## src/rtl/bin_morph_3x3_pkg.sv

```systemverilog
// bin_morph_3x3_pkg: shared constants and the 3x3 binary morphology operator.
//   MODE_ERODE / MODE_DILATE : operator select values for bin_morph_3x3 MODE
//   IMG_H_DEF / IMG_V_DEF    : default active frame size
//   morph_op                 : AND (erode) or OR (dilate) over a 9-bit window
package bin_morph_3x3_pkg;

    localparam int MODE_ERODE  = 0;
    localparam int MODE_DILATE = 1;
    localparam int IMG_H_DEF   = 640;
    localparam int IMG_V_DEF   = 480;

    function automatic logic morph_op(input logic [8:0] win, input int mode);
        return (mode == MODE_DILATE) ? |win : &win;
    endfunction

endpackage

```

## src/rtl/bin_morph_3x3_altshift_taps.sv

```systemverilog
// altshift_taps: 2-tap 1-bit line buffer, one line of RAM_Length per tap.
//   clk     : clock
//   shift   : shift enable (one pixel per strobe)
//   shiftin : incoming pixel
//   taps0x  : pixel shifted in RAM_Length strobes ago (one line old)
//   taps1x  : pixel shifted in 2*RAM_Length strobes ago (two lines old)
// Contents are deliberately not reset; consumers mask the first two rows.
module altshift_taps #(
    parameter int RAM_Length = 640
) (
    input  logic clk,
    input  logic shift,
    input  logic shiftin,
    output logic taps0x,
    output logic taps1x
);

    logic [2*RAM_Length-1:0] sr_q;

    always_ff @(posedge clk) begin
        if (shift) sr_q <= {sr_q[2*RAM_Length-2:0], shiftin};
    end

    assign taps0x = sr_q[RAM_Length-1];
    assign taps1x = sr_q[2*RAM_Length-1];

endmodule

```

## src/rtl/bin_morph_3x3.sv

```systemverilog
// bin_morph_3x3: streaming 3x3 binary erosion/dilation with 2-cycle latency.
//   clk, rst_n                        : clock, synchronous active-low reset
//   per_frame_vsync/href/clken        : input frame sync, line qualifier, pixel strobe
//   per_img_bit                       : input binary pixel
//   post_frame_vsync/href/clken       : input syncs delayed by 2 clk
//   post_img_bit                      : filtered pixel, 0 outside the valid window
module bin_morph_3x3
    import bin_morph_3x3_pkg::*;
#(
    parameter int IMG_H = IMG_H_DEF,
    parameter int IMG_V = IMG_V_DEF,
    parameter int MODE  = MODE_ERODE
) (
    input  logic clk,
    input  logic rst_n,
    input  logic per_frame_vsync,
    input  logic per_frame_href,
    input  logic per_frame_clken,
    input  logic per_img_bit,
    output logic post_frame_vsync,
    output logic post_frame_href,
    output logic post_frame_clken,
    output logic post_img_bit
);

    localparam int CW = $clog2(IMG_H);
    localparam int RW = $clog2(IMG_V);

    logic          tap0, tap1;
    logic [1:0]    vsync_q, href_q, clken_q;
    logic [8:0]    win_q, win_d;
    logic [CW-1:0] col_q, col_d;
    logic [RW-1:0] row_q, row_d;
    logic          valid_q, valid_d;
    logic          pix_q, pix_d;
    logic          href_fall, vsync_rise;

    altshift_taps #(.RAM_Length(IMG_H)) u_lb (
        .clk     (clk),
        .shift   (per_frame_clken),
        .shiftin (per_img_bit),
        .taps0x  (tap0),
        .taps1x  (tap1)
    );

    // Window rows are {top, mid, bottom} = bits {8:6, 5:3, 2:0}, oldest column in the MSB.
    always_comb begin
        href_fall  = href_q[0] & ~per_frame_href;
        vsync_rise = per_frame_vsync & ~vsync_q[0];
        col_d      = href_fall ? '0 :
                     (per_frame_clken && col_q != CW'(IMG_H-1)) ? col_q + CW'(1) : col_q;
        row_d      = vsync_rise ? '0 :
                     (href_fall && row_q != RW'(IMG_V-1)) ? row_q + RW'(1) : row_q;
        win_d      = per_frame_clken ?
                     {win_q[7:6], tap1, win_q[4:3], tap0, win_q[1:0], per_img_bit} : win_q;
        valid_d    = per_frame_clken ? (col_q >= CW'(2) && row_q >= RW'(2)) : valid_q;
        pix_d      = clken_q[0] & valid_q & morph_op(win_q, MODE);
    end

    always_ff @(posedge clk) begin
        if (!rst_n) begin
            vsync_q <= '0;
            href_q  <= '0;
            clken_q <= '0;
            win_q   <= '0;
            col_q   <= '0;
            row_q   <= '0;
            valid_q <= 1'b0;
            pix_q   <= 1'b0;
        end else begin
            vsync_q <= {vsync_q[0], per_frame_vsync};
            href_q  <= {href_q[0], per_frame_href};
            clken_q <= {clken_q[0], per_frame_clken};
            win_q   <= win_d;
            col_q   <= col_d;
            row_q   <= row_d;
            valid_q <= valid_d;
            pix_q   <= pix_d;
        end
    end

    assign post_frame_vsync = vsync_q[1];
    assign post_frame_href  = href_q[1];
    assign post_frame_clken = clken_q[1];
    assign post_img_bit     = pix_q;

endmodule

```

## config.mk

```make
export PLATFORM = asap7
export DESIGN_NAME = bin_morph_3x3
export DESIGN_NICKNAME = d
export VERILOG_FILES = /design/src/rtl/bin_morph_3x3_pkg.sv /design/src/rtl/bin_morph_3x3_altshift_taps.sv /design/src/rtl/bin_morph_3x3.sv
export SDC_FILE = /design/constraint.sdc
export NUM_CORES = 1
export LEC_CHECK = 0
export ABC_AREA = 1
export BUFFER_PORTS_ARGS = -buffer_cell BUFx3_ASAP7_75t_R
export CORE_ASPECT_RATIO = 1.5
export CORE_UTILIZATION = 35
export CORNER = BC
export DETAILED_ROUTE_END_ITERATION = 10
export HOLD_SLACK_MARGIN = 15.0
export PLACE_DENSITY = 0.59
export SYNTH_ARGS = -nofsm -noshare
export SYNTH_HDL_FRONTEND = slang
export SYNTH_SLANG_ARGS = --single-unit
```

## constraint.sdc

```tcl
# times in ps, capacitances in fF
create_clock -name clk -period 350 [get_ports clk]
set_input_delay 70 -clock clk [delete_from_list [all_inputs] [get_ports clk]]
set_output_delay 70 -clock clk [all_outputs]
set_load 0.5 [all_outputs]
```

==> results.txt, run 1 <==
The run finished with clean final reports. Buffers placed on the I/O ports in this run total 9. The detailed-routed wire length on M3 came out at 3.60 mm. The core region is around 2000 um2.

By startpoint and endpoint, the worst setup path is classified as input pin to register. STA classifies the critical path startpoint as an input pin. The master of the slowest instance on the critical path is AND2x2.

The number of gates given a new drive strength after cts is 0. The number of cells on the worst reg-to-reg path is 6. Across every metal layer, demand over resource in global routing totals around 4.3%. The setup TNS came out at 0 ps.

The number of cells on the worst hold path came out at 4. The category of cells accounting for the largest share of critical-path delay is buffers and inverters. The floorplan die area is between 2000 and 2500 um2. The top fanout value on the critical path is about 190. The number of antenna diodes is 0. The top layer reached by signal wires is M5.

The total clock buffers created by CTS is 59. The adder-cell area share of the yosys netlist came out at 0%. The ratio of cells with drive above 1 in the final layout is a little over a third. The global placer's final weighted congestion came out at between 0.5 and 0.6. The horizontal die dimension is 38.1 um. The TritonCTS clock tree is built. The worst min-delay path class is input pin to register. The synthesized-area fraction occupied by ao, oa, aoi and oai cells is 22.6%. The main combinational cell family by area after synthesis is compound AO/OA/AOI/OAI gates. The global-route wire length before repair is 13.4 mm.

The total overflow left after global routing is 0. The vertical die dimension is ~56 um. The cts-stage hold buffer count is 11. The worst-case clock buffer depth came out at 3. Of the total synthesized cell area, the portion taken by AND, OR, NAND and NOR gates is ~17%.

The final routed wirelength across all metal layers is 7.35 mm. The number of buffers added for setup after CTS came out at 0. The net count after synthesis came out at 4335.

The power density over the cells is about 15000 nW/um2. The post-synthesis cell count is between 4000 and 5000. The worst path uses between 70% and 80% of the clock period. The number of iterations in the first detailed-routing pass came out at 4. Dividing the detail-routed wire length by the instance count gives between 1.5 and 2 um. The worst stage delay on the critical path came out at roughly 56 ps. After clock tree synthesis, the clock-pin slew on the worst setup and hold paths is 15 ps.

At the pin with the least slew margin, the transition time is around 300 ps. The number of global-route vias before repair came out at 32400. The number of placed cells counting well taps came out at between 4000 and 5000.

Setup repair after global routing left no endpoint under its margin. The worst clock skew came out at 11.2 ps. Entering global routing, the biggest net connects ~190 pins.

The H-tree depth is 2. The max-cap violation count is 0. The signal on the critical path passes through BUFx12 -> BUFx24 -> AND2x2 -> AOI21x1. The total of warnings raised by yosys is 1. By area the synthesized netlist is led by DFFHQNx1, AOI21x1, AND2x2. The length of routed M4 wiring came out at about 250 um. The final antenna-violating net count came out at 0. The fraction of the yosys area taken by sequential cells is 56.2%. The DRC violation total after the first TritonRoute iteration came out at around 810. The top achievable clock speed came out at between 3000 and 4000 MHz. STA puts the critical path data arrival time at 321 ps. The total setup violations reported at the end of the flow is 0. The path length in cells of the critical path is 4. The total via count after detailed routing came out at 31700. The final HPWL from detailed placement came out at 4.34 mm. After the last flow step, the layout net total stands at approximately 4200.

Headroom to the max-slew limit came out at under 10%. Of the total synthesized cell area, the portion taken by XOR and XNOR cells is 0.214%. The final period demand of the worst path came out at ~260 ps. The final hold violation count was 0. The data required time at the worst endpoint is between 400 and 500 ps. The routed length on M2 came out at between 3 and 4 mm.

STA classifies the critical path endpoint as a register. The total leakage power came out at approximately 0.49 uW. Synthesis inferred approximately 1300 register bits. The worst voltage drop across the vdd grid came out at 6570 uV. The area share of the largest cell type after synthesis is between 50 and 60%. Dividing the detail-routed via count by the number of cells gives 6.66.

The clock sink total is 1316. The later pin in the worst-skew pair is clocked with a latency of approximately 81 ps. The number of pins exceeding their max-slew limit in the final report came out at 0. The critical path buffer and inverter count is 2.

CTS placed an instance of BUFx16f at the clock tree root. The filler-free cell count of the finished design came out at approximately 4800. The distinct cell type count after synthesis came out at 26. The row count is 200. After layout, the design draws a total of 10900 uW. The post-synthesis cell type with the largest combined area is DFFHQNx1.

The DRC violation count after routing is 0. The initial cell density of the core is 35.1%. The cell area after technology mapping came out at 683 um2. The per-instance average area after synthesis came out at ~0.16 um2. The area growth from synthesis to layout came out at 5.86%. During I/O placement, the number of pins put on the boundary was 10.
stage by stage:
step                      setup slack, ps  hold slack [ps]  area [um2]  utilization, %
final                                87.6             31.6         723            37.2
after global routing                  122             21.2         723            37.2
after CTS                             127             15.3         723            37.2
after detailed placement             69.0             34.3         687            35.3
after global placement               63.1             34.1         687            35.3
after floorplan                       156             33.4         683               -
report_power, final:
group	internal [uW]	switching, uW
logic	114	287
registers	5760	49.2
clock network	2810	1940
metal layers:
metal  track usage, %  vias up
M5              0.862        0
M7                  0        -
M1                  -    13800
M4              0.889       92
M6                  0        0
M3               9.10      298
M2               9.89    17500
final cells by class:
cell class,instances,area (um2)
repair buffers,111,13.1
fillers,8641,1220
flip-flops and latches,1316,384
inverters,30,1.37
well taps,501,14.6
clock inverters,13,1.95
multi-input cells,2693,275
clock buffers,94,32.6
logic make-up after synthesis:
group	count (synthesis)
compound gates	1330
xor+xnor	9
buf+inv	320
flops	1316
simple gates	1354
flip-flops by register name, indices dropped and copies added, names as in the netlist, 2 cells and up:
name,flops
vsync_q,2
row_q,9
href_q,2
clken_q,2
win_q,9
u_lb.sr_q,1280
col_q,10
final timing paths:
| check | to | slack [ps] | startpoint |
|---|---|---|---|
| worst min register to register | u_lb.sr_q[668] | 34 | u_lb.sr_q[668] |
| worst max register to register | col_q[0] | 130 | col_q[3] |
| worst max-delay path | u_lb.sr_q[1021] | 88 | per_frame_clken |
| worst min-delay path | clken_q[0] | 32 | rst_n |
Yosys cell counts:
| cell | count |
|---|---|
| NOR2x2 | 4 |
| BUFx6f | 1 |
| NOR3x1 | 2 |
| XOR2x1 | 1 |
| INVx2 | 2 |
| NAND3x1 | 3 |
| XOR2x2 | 8 |
| OR2x2 | 1 |
| BUFx4f | 1 |
| AND4x1 | 2 |
| AOI211x1 | 2 |
| OAI21x1 | 5 |
| NAND2x1 | 22 |
| OR3x1 | 1 |
| OR4x1 | 5 |
| NAND2x2 | 2 |
| AO21x1 | 21 |
| INVx1 | 28 |
| OA21x2 | 4 |
| BUFx3 | 75 |
| NOR2x1 | 33 |
| AND2x2 | 1277 |
| DFFHQNx1 | 1316 |
| AOI21x1 | 1298 |
| AND3x1 | 2 |
| BUFx2 | 213 |
cell usage in the layout, fill, tap and decap left out, drive strengths merged:
cell type | Yosys | routed
OAI21 | 5 | 5
DFFHQN | 1316 | 1316
AND3 | 2 | 2
AND4 | 2 | 2
NOR3 | 2 | 2
CKINVDC | 0 | 3
OA21 | 4 | 4
XOR2 | 9 | 9
AOI211 | 2 | 2
AND2 | 1277 | 1277
NAND2 | 24 | 24
OR2 | 1 | 1
OR4 | 5 | 5
AOI21 | 1298 | 1298
NAND3 | 3 | 3
INV | 30 | 40
BUF | 290 | 205
AO21 | 21 | 21
OR3 | 1 | 1
NOR2 | 37 | 37
worst min-delay path, delay by kind of cell:
family	cells	cell delay, ps
buffers and inverters	3	39
and+or+nand+nor	1	15
Power figures use the tool's default switching activity.
==> inputs of run 2 (changes only) <==
- PLACE_DENSITY: 0.59 -> 0.61
- clock period: 350 -> 240 ps (I/O delays scaled with it)
==> results.txt, run 2 (synthesized netlist as in run 1, its figures left out) <==
Before antenna repair, the detailed router went through 3 iterations. The tree is rooted in a BUFx16f. The master of the slowest instance on the critical path is DFFHQNx1. The final worst-path cycle share came out at 85.0%.

CTS built an H-tree with a depth of 2. The number of top-level pins is 10. Routability-driven placement finished with a final weighted congestion of roughly 0.5. From synthesis to final layout, the design area changed by 6.36%.

Walking the worst path, the cells encountered are NOR2x1 -> NAND2x1 -> NOR2x2 -> AOI21x1 -> BUFx6f -> NAND2x1 -> AOI21x1. The register-to-register setup slack came out at between 30 and 40 ps. The worst hold path begins at per_frame_clken. The floorplan step defined a die boundary enclosing 2130 um2. The region available for standard cell placement spans between 1500 and 2000 um2. The register with the most flip-flops in the final layout is u_lb.sr_q. The global router's overall resource usage is ~4.3%.

The DRC violation total after the first TritonRoute iteration is about 700. At the placement stage, the worst setup path has a slack of -3.75 ps. The number of buffer cells added on primary ports is 9. The summed area of non-filler cells in the final layout is 726 um2. The worst clock skew came out at between 10 and 15 ps. The endpoint arrival time on the critical path came out at approximately 270 ps. The detailed-routed wire length on M3 came out at roughly 3.7 mm. The critical register-to-register path endpoint is col_q[5]. Summing all multi-input logic gate instances after layout gives 275 um2. After detailed routing, the number of remaining DRC violations is 0. The average wire length per cell after detail routing is about 1.5 um.

After floorplanning, the core was divided into 200 placement rows. In this run the critical register-to-register path is launched from col_q[3]. The number of cells on the worst hold path came out at 4.

The max-cap violation count is 0. The sequential cell area came out at 384 um2. The ratio of cells with drive above 1 in the final layout is roughly 36%.

The number of pins exceeding their max-slew limit in the final report is 0. The total setup violations reported at the end of the flow came out at 0. Measured in cells, the most critical reg-to-reg path has a length of 7.

The worst max-slew margin expressed relative to the limit is 41.7%. The worst setup path category is register to register. The most frequent standard cell in the layout excluding fill and tap cells is DFFHQNx1. The final hold violation count was 0.

The power density over the cells is between 20000 and 25000 nW/um2. The top achievable clock speed is approximately 5000 MHz. The path with the worst hold slack has its endpoint at u_lb.sr_q[169]. The first global-routing pass estimated between 10 and 15 mm of wire. Detailed placement finished with a half-perimeter wire length of approximately 4.5 mm. The top fanout value on the critical path is 8. The worst voltage drop across the vdd grid came out at ~11000 uV.

In the detailed route, the total length drawn on M4 is 223 um. The run finished with clean final reports. The transition at the pin with the smallest max-transition slack is between 150 and 200 ps. The worst stage delay on the critical path came out at 54 ps. The die is 56.1 um tall. The data required time at the worst endpoint came out at around 300 ps. For this design the static power due to leakage is 0.495 uW. The routed length on M2 came out at 3.34 mm. The total via count after detailed routing came out at about 32000. The setup TNS is 0 ps. The number of global-route vias before repair was roughly 33000.

The worst setup path is launched from a register. Setup repair after global routing left no endpoint under its margin. The final routed wirelength across all metal layers is ~7.4 mm. The core occupancy in the finished layout is roughly 37%. The total congestion overflow after global routing came out at 0.

The initial utilization of the core area, before any placement, comes to a little over a third. The maximum number of pins on one net before global-route repair is 104. In this run the remaining antenna-violating nets after routing total 0. The TritonCTS clock tree is built. The layout filler cell count is between 8000 and 9000. The largest registers in the layout are u_lb.sr_q (1280), col_q (10). The cell area after placement is slightly below 700 um2. The tree built by TritonCTS fans out to around 1300 sinks. The min-delay analysis places its worst path in the category input pin to register. Counting along the longest clock path gives a buffer depth of 3. Setup slack closes at between 30 and 40 ps.

After clock tree synthesis, the setup repair step added 0 buffers. Leaving out fill and tap cells, the most frequent cells in the layout are DFFHQNx1, AOI21x1, AND2x2. The horizontal die dimension came out at 38.1 um.

In this run the top signal layer used is M5. STA classifies the critical path endpoint as a register. The final period demand of the worst path is about 200 ps. The clock latency of the later-clocked register in the worst-skew pair came out at between 80 and 90 ps. The ratio of routed vias to standard cells came out at ~6.6. The register clock-pin slew on the reported worst setup and hold paths came out at about 19 ps. The flip-flop count of the largest register, all copies and words added came out at ~1300. The number of antenna diodes came out at 0. The total clock buffers created by CTS is 57. The number of nets in the finished design came out at approximately 4300.
run 2: cell types whose count changed in the layout (fill, tap and decap cells not counted), sizes merged:
| cell | previous run | this run |
|---|---|---|
| INV | 40 | 46 |
| BUF | 205 | 240 |
run 2: layout make-up:
class / count / area share [%]
timing repair buffer: 153 / 2.37
inverter: 30 / 0.189
clock buffer: 87 / 4.33
sequential: 1316 / 52.8
multi-input combinational: 2693 / 37.9
tap: 501 / 2.01
clock inverter: 19 / 0.349
run 2: worst max path at each step:
stage / startpoint / to / slack (ps) / cells after the start
4_1_cts: col_q[3] / col_q[5] / 34 / 7
6_report: col_q[3] / col_q[5] / 36 / 7
5_1_grt: col_q[3] / col_q[5] / 30 / 7
3_3_place_gp: per_frame_clken / u_lb.sr_q[292] / -4 / 5
2_1_floorplan: row_q[0] / row_q[2] / 66 / 7
3_5_place_dp: per_frame_clken / u_lb.sr_q[293] / -4 / 5
run 2: metal layers:
layer  vias to the layer above  track usage [%]
M7                           -                0
M6                           0                0
M5                           0            0.927
M4                          95            0.845
M3                         270             9.21
M2                       17500             10.0
M1                       13900                -
run 2: where the power goes:
group | switching [uW] | internal, uW | leakage (uW)
combinational | 424 | 184 | 0.296
clock | 2830 | 3990 | 0.0339
sequential | 71.9 | 8390 | 0.165
total | 3330 | 12600 | 0.495
run 2: repair_timing:
action | in CTS | in global routing
endpoints found under the hold margin | 55 | 0
hold buffers | 22 | 0
resized for setup | 0 | 0
run 2: critical path: cells and delay by family, from the launching register on:
family,cells,cell delay (ps)
simple gates,4,65
buf+inv,1,25
compound gates,2,41
flops,1,54
run 2: through the flow:
stage,hold slack [ps],instances,total power (uW)
final,29.2,4799,15900
after global routing,25.3,4799,16300
after CTS,16.7,4799,16100
after detailed placement,34.3,4671,9390
after global placement,34.1,4671,9380
after floorplan,33.4,4329,9330
==> inputs of run 3 (changes only) <==
- ABC_AREA: 1 -> 0
- clock period: 240 -> 180 ps (I/O delays scaled with it)
==> results.txt, run 3 <==
The share of total power consumed by net switching came out at around a fifth. The maximum number of pins on one net before global-route repair came out at 80. No sink is reached through more buffers than the 3 on the longest clock path. The flip-flop count of the largest register, all copies and words added came out at approximately 1300. In the final design database the tool counted between 4000 and 5000 nets. The per-instance average area after synthesis came out at around 0.16 um2.

The total congestion overflow after global routing came out at 0. Cell internal power was estimated by the tool at between 15000 and 20000 uW. Combinational logic burns 3.8% of the power. The final worst-path cycle share is between 90% and 100%. The register-to-register setup slack is 4 ps. The layout has 8457 filler cells. The core region is roughly 1900 um2. In this run the worst setup path begins at row_q[0]. The number of buffer cells added on primary ports is 9.

In this run the power spent charging and discharging nets is between 4000 and 5000 uW. Timing would allow up to about 5700 MHz. The max-cap violation count came out at 0. The worst setup path endpoint is row_q[2]. The worst hold path belongs to the class input pin to register. Yosys attributes the largest share of cell area to DFFHQNx1, AOI21x1, AND2x2.

The global router's overall resource usage is under 10%. DFFHQNx1 takes more of the synthesized area than any other cell. The top fanout value on the critical path is 10. The worst max-slew margin expressed relative to the limit is 67.4%.

For the worst-skew pair, the clock arrives at the later sink with an insertion delay of between 70 and 80 ps. After layout, the minimum clock period comes to about 180 ps. In this run, flip-flops and latches consume 52.6% of the power. The data required time at the worst endpoint is 247 ps. The main combinational cell family by area after synthesis is compound AO/OA/AOI/OAI gates. The synthesized-area fraction occupied by xor and xnor cells is less than 1%.

The area growth from synthesis to layout came out at 8.15%. The worst hold slack across all endpoints is approximately 30 ps. The vertical die dimension is around 56 um. In this run the critical register-to-register path is launched from row_q[0]. The register clock-pin slew on the reported worst setup and hold paths came out at between 15 and 20 ps. Setup repair after global routing could not meet its margin everywhere.

The final hold violation count came out at 0. The final antenna-violating net count is 0. The area share of the largest cell type after synthesis is 56.5%. The worst clock skew came out at ~9.5 ps. The ratio of routed vias to standard cells is about 6.6.

The largest registers in the layout are u_lb.sr_q (1280), col_q (10). CTS placed an instance of BUFx16f at the clock tree root. After synthesis the cells add up to 679 um2.

STA classifies the critical path endpoint as a register. The number of pins exceeding their max-slew limit in the final report is 0. Yosys instantiated no cell more often than DFFHQNx1.

The net count after synthesis came out at roughly 4300. For this run, the number of Yosys warnings is 1. The final total power came out at around 21000 uW. The number of global-route vias before repair was 32700. The congestion estimate from routability-driven global placement came to about 0.50. The DRC violation total after the first TritonRoute iteration is roughly 830. The total via count after detailed routing came out at 32000. The summed area of non-filler cells in the final layout is between 700 and 800 um2.

The worst register-to-register path ends at row_q[2]. The global-route wire length before repair came out at about 14 mm. The TritonCTS clock tree is built. The final HPWL from detailed placement is approximately 4.7 mm. The synthesized-area fraction occupied by ao, oa, aoi and oai cells came out at 22.5%. The floorplan step defined a die boundary enclosing about 2100 um2. The post-synthesis cell count is 4307. The DRC violation count after routing is 0. The number of antenna diodes came out at 0. Among all flip-flop cells after synthesis, the most frequent one is DFFHQNx1. The worst voltage drop across the vdd grid is between 15000 and 20000 uV.

The distinct cell type count after synthesis is 28. The number of top-level pins came out at 10. The relative contribution of the clock network to total power came out at a little over two fifths. The total leakage power is between 0.5 and 0.6 uW. The transition at the pin with the smallest max-transition slack is 104 ps.

The average wire length per cell after detail routing came out at 1.54 um. The core occupancy in the finished layout is between 30% and 40%. After synthesis, the most frequently instantiated cells are DFFHQNx1, AND2x2, AOI21x1. Leaving out fill and tap cells, the most frequent cell in the layout is DFFHQNx1. The initial cell density of the core came out at a little over a third.

The worst setup path is of the register to register kind. Sequential elements use 56.5% of the synthesized area. The number of synthesized register bits is about 1300. The horizontal die dimension came out at roughly 38 um. Counting cells, the worst reg-to-reg path comes to 5.

CTS built an H-tree with a depth of 2. Clock tree synthesis found a total of roughly 1300 sinks. The total setup violations reported at the end of the flow came out at 0.

Row generation in the floorplan step produced 199 rows. The ratio of cells with drive above 1 in the final layout came out at a little under two fifths. The register with the most flip-flops in the final layout is u_lb.sr_q.

The share of synthesized registers carrying an async set or reset came out at 0%. After Yosys synthesis, full adders, half adders and majority gates account for 0% of the synthesized area. The routed design has ~7.5 mm of wire. After Yosys synthesis, and, or, nand and nor cells account for between 10% and 20% of the synthesized area. The cell area after placement is 698 um2.

The endpoint arrival time on the critical path is 244 ps. The total clock buffers created by CTS is 59. The number of placed cells counting well taps came out at roughly 4700. The number of iterations in the first detailed-routing pass is 4.

For this design the ratio of total power to cell area is roughly 29000 nW/um2. The flow ran to the end, and the final reports show no timing, DRC or antenna violations. The sort of element at the start of the critical path is a register.

The top cell types in the final layout, fill and taps aside, are DFFHQNx1, AND2x2, AOI21x1. The filler-free cell count of the finished design is around 4900.
-- run 3: cell types whose count changed after synthesis, moves of 5 or more --
cell	before	now
NOR2x1	33	6
AOI21x1	1298	1276
BUFx3	75	57
BUFx2	213	227
AO21x1	21	8
OA211x2	0	13
AND3x1	2	11
OA21x2	4	11
XOR2x2	8	2
AND4x1	2	7
INVx1	28	33
OR5x1	0	5
-- run 3: critical path, stage by stage, from the launching register on --
cell and delay [ps]:
DFFHQNx1 39, OR5x1 39, OR5x1 37, BUFx6f 18, NAND2x1 10, AND3x2 20
-- run 3: what timing repair did --
item                       4_1_cts  5_1_grt
setup buffers                    0        1
hold endpoints to repair       214        0
gates resized for setup          0        0
hold buffers                    24        0
setup endpoints to repair        4        6
-- run 3: cell type report --
type,count,area (um2),area share (%)
Inverter,34,1.56,0.212
Multi-Input combinational cell,2666,272,37.0
Clock buffer,97,33.1,4.50
Sequential cell,1316,384,52.2
Tap cell,498,14.5,1.98
Timing Repair Buffer,236,28.2,3.84
Clock inverter,13,1.88,0.256
-- run 3: cell families after synthesis --
group | Yosys count
buffers and inverters | 325
AOI/OAI and AO/OA | 1313
DFF | 1316
xor gates and xnor gates | 2
and+or+nand+nor | 1351
-- run 3: metrics by stage --
| stage | worst slack [ps] | setup TNS (ps) |
|---|---|---|
| floorplan | 0.652 | 0 |
| global placement | -3.99 | -88.6 |
| detailed placement | -5.09 | -169 |
| CTS | -8.83 | -30.8 |
| global route | -4.63 | -14.2 |
| finish | 3.72 | 0 |
-- run 3: worst min path at each step --
| stage | from | end | slack [ps] | cells after the start |
|---|---|---|---|---|
| after detailed placement | u_lb.sr_q[772] | u_lb.sr_q[772] | 34 | 1 |
| after global placement | u_lb.sr_q[6] | u_lb.sr_q[6] | 34 | 1 |
| after global routing | per_img_bit | u_lb.sr_q[0] | 21 | 7 |
| final | per_img_bit | u_lb.sr_q[0] | 30 | 7 |
| after floorplan | u_lb.sr_q[2] | u_lb.sr_q[2] | 33 | 1 |
| after CTS | per_img_bit | u_lb.sr_q[0] | 16 | 7 |
-- run 3: power groups by stage --
stage	Sequential, uW	Combinational (uW)	Clock (uW)
6_report	11100	796	9270
5_1_grt	11100	842	9750
4_1_cts	11200	812	9470
3_5_place_dp	11600	799	0
3_3_place_gp	11600	796	0
2_1_floorplan	11600	656	0
-- run 3: routing by layer --
metal  GRT usage [%]  part of all wire [%]  vias up  wire, um
M6                 0                     0        0         0
M5             0.880                   2.3        0       175
M3              9.29                    49      265      3680
M7                 0                     0        -         0
M2              10.3                    46    17600      3420
M4             0.848                   2.9       96       216
M1                 -                     -    14000         -
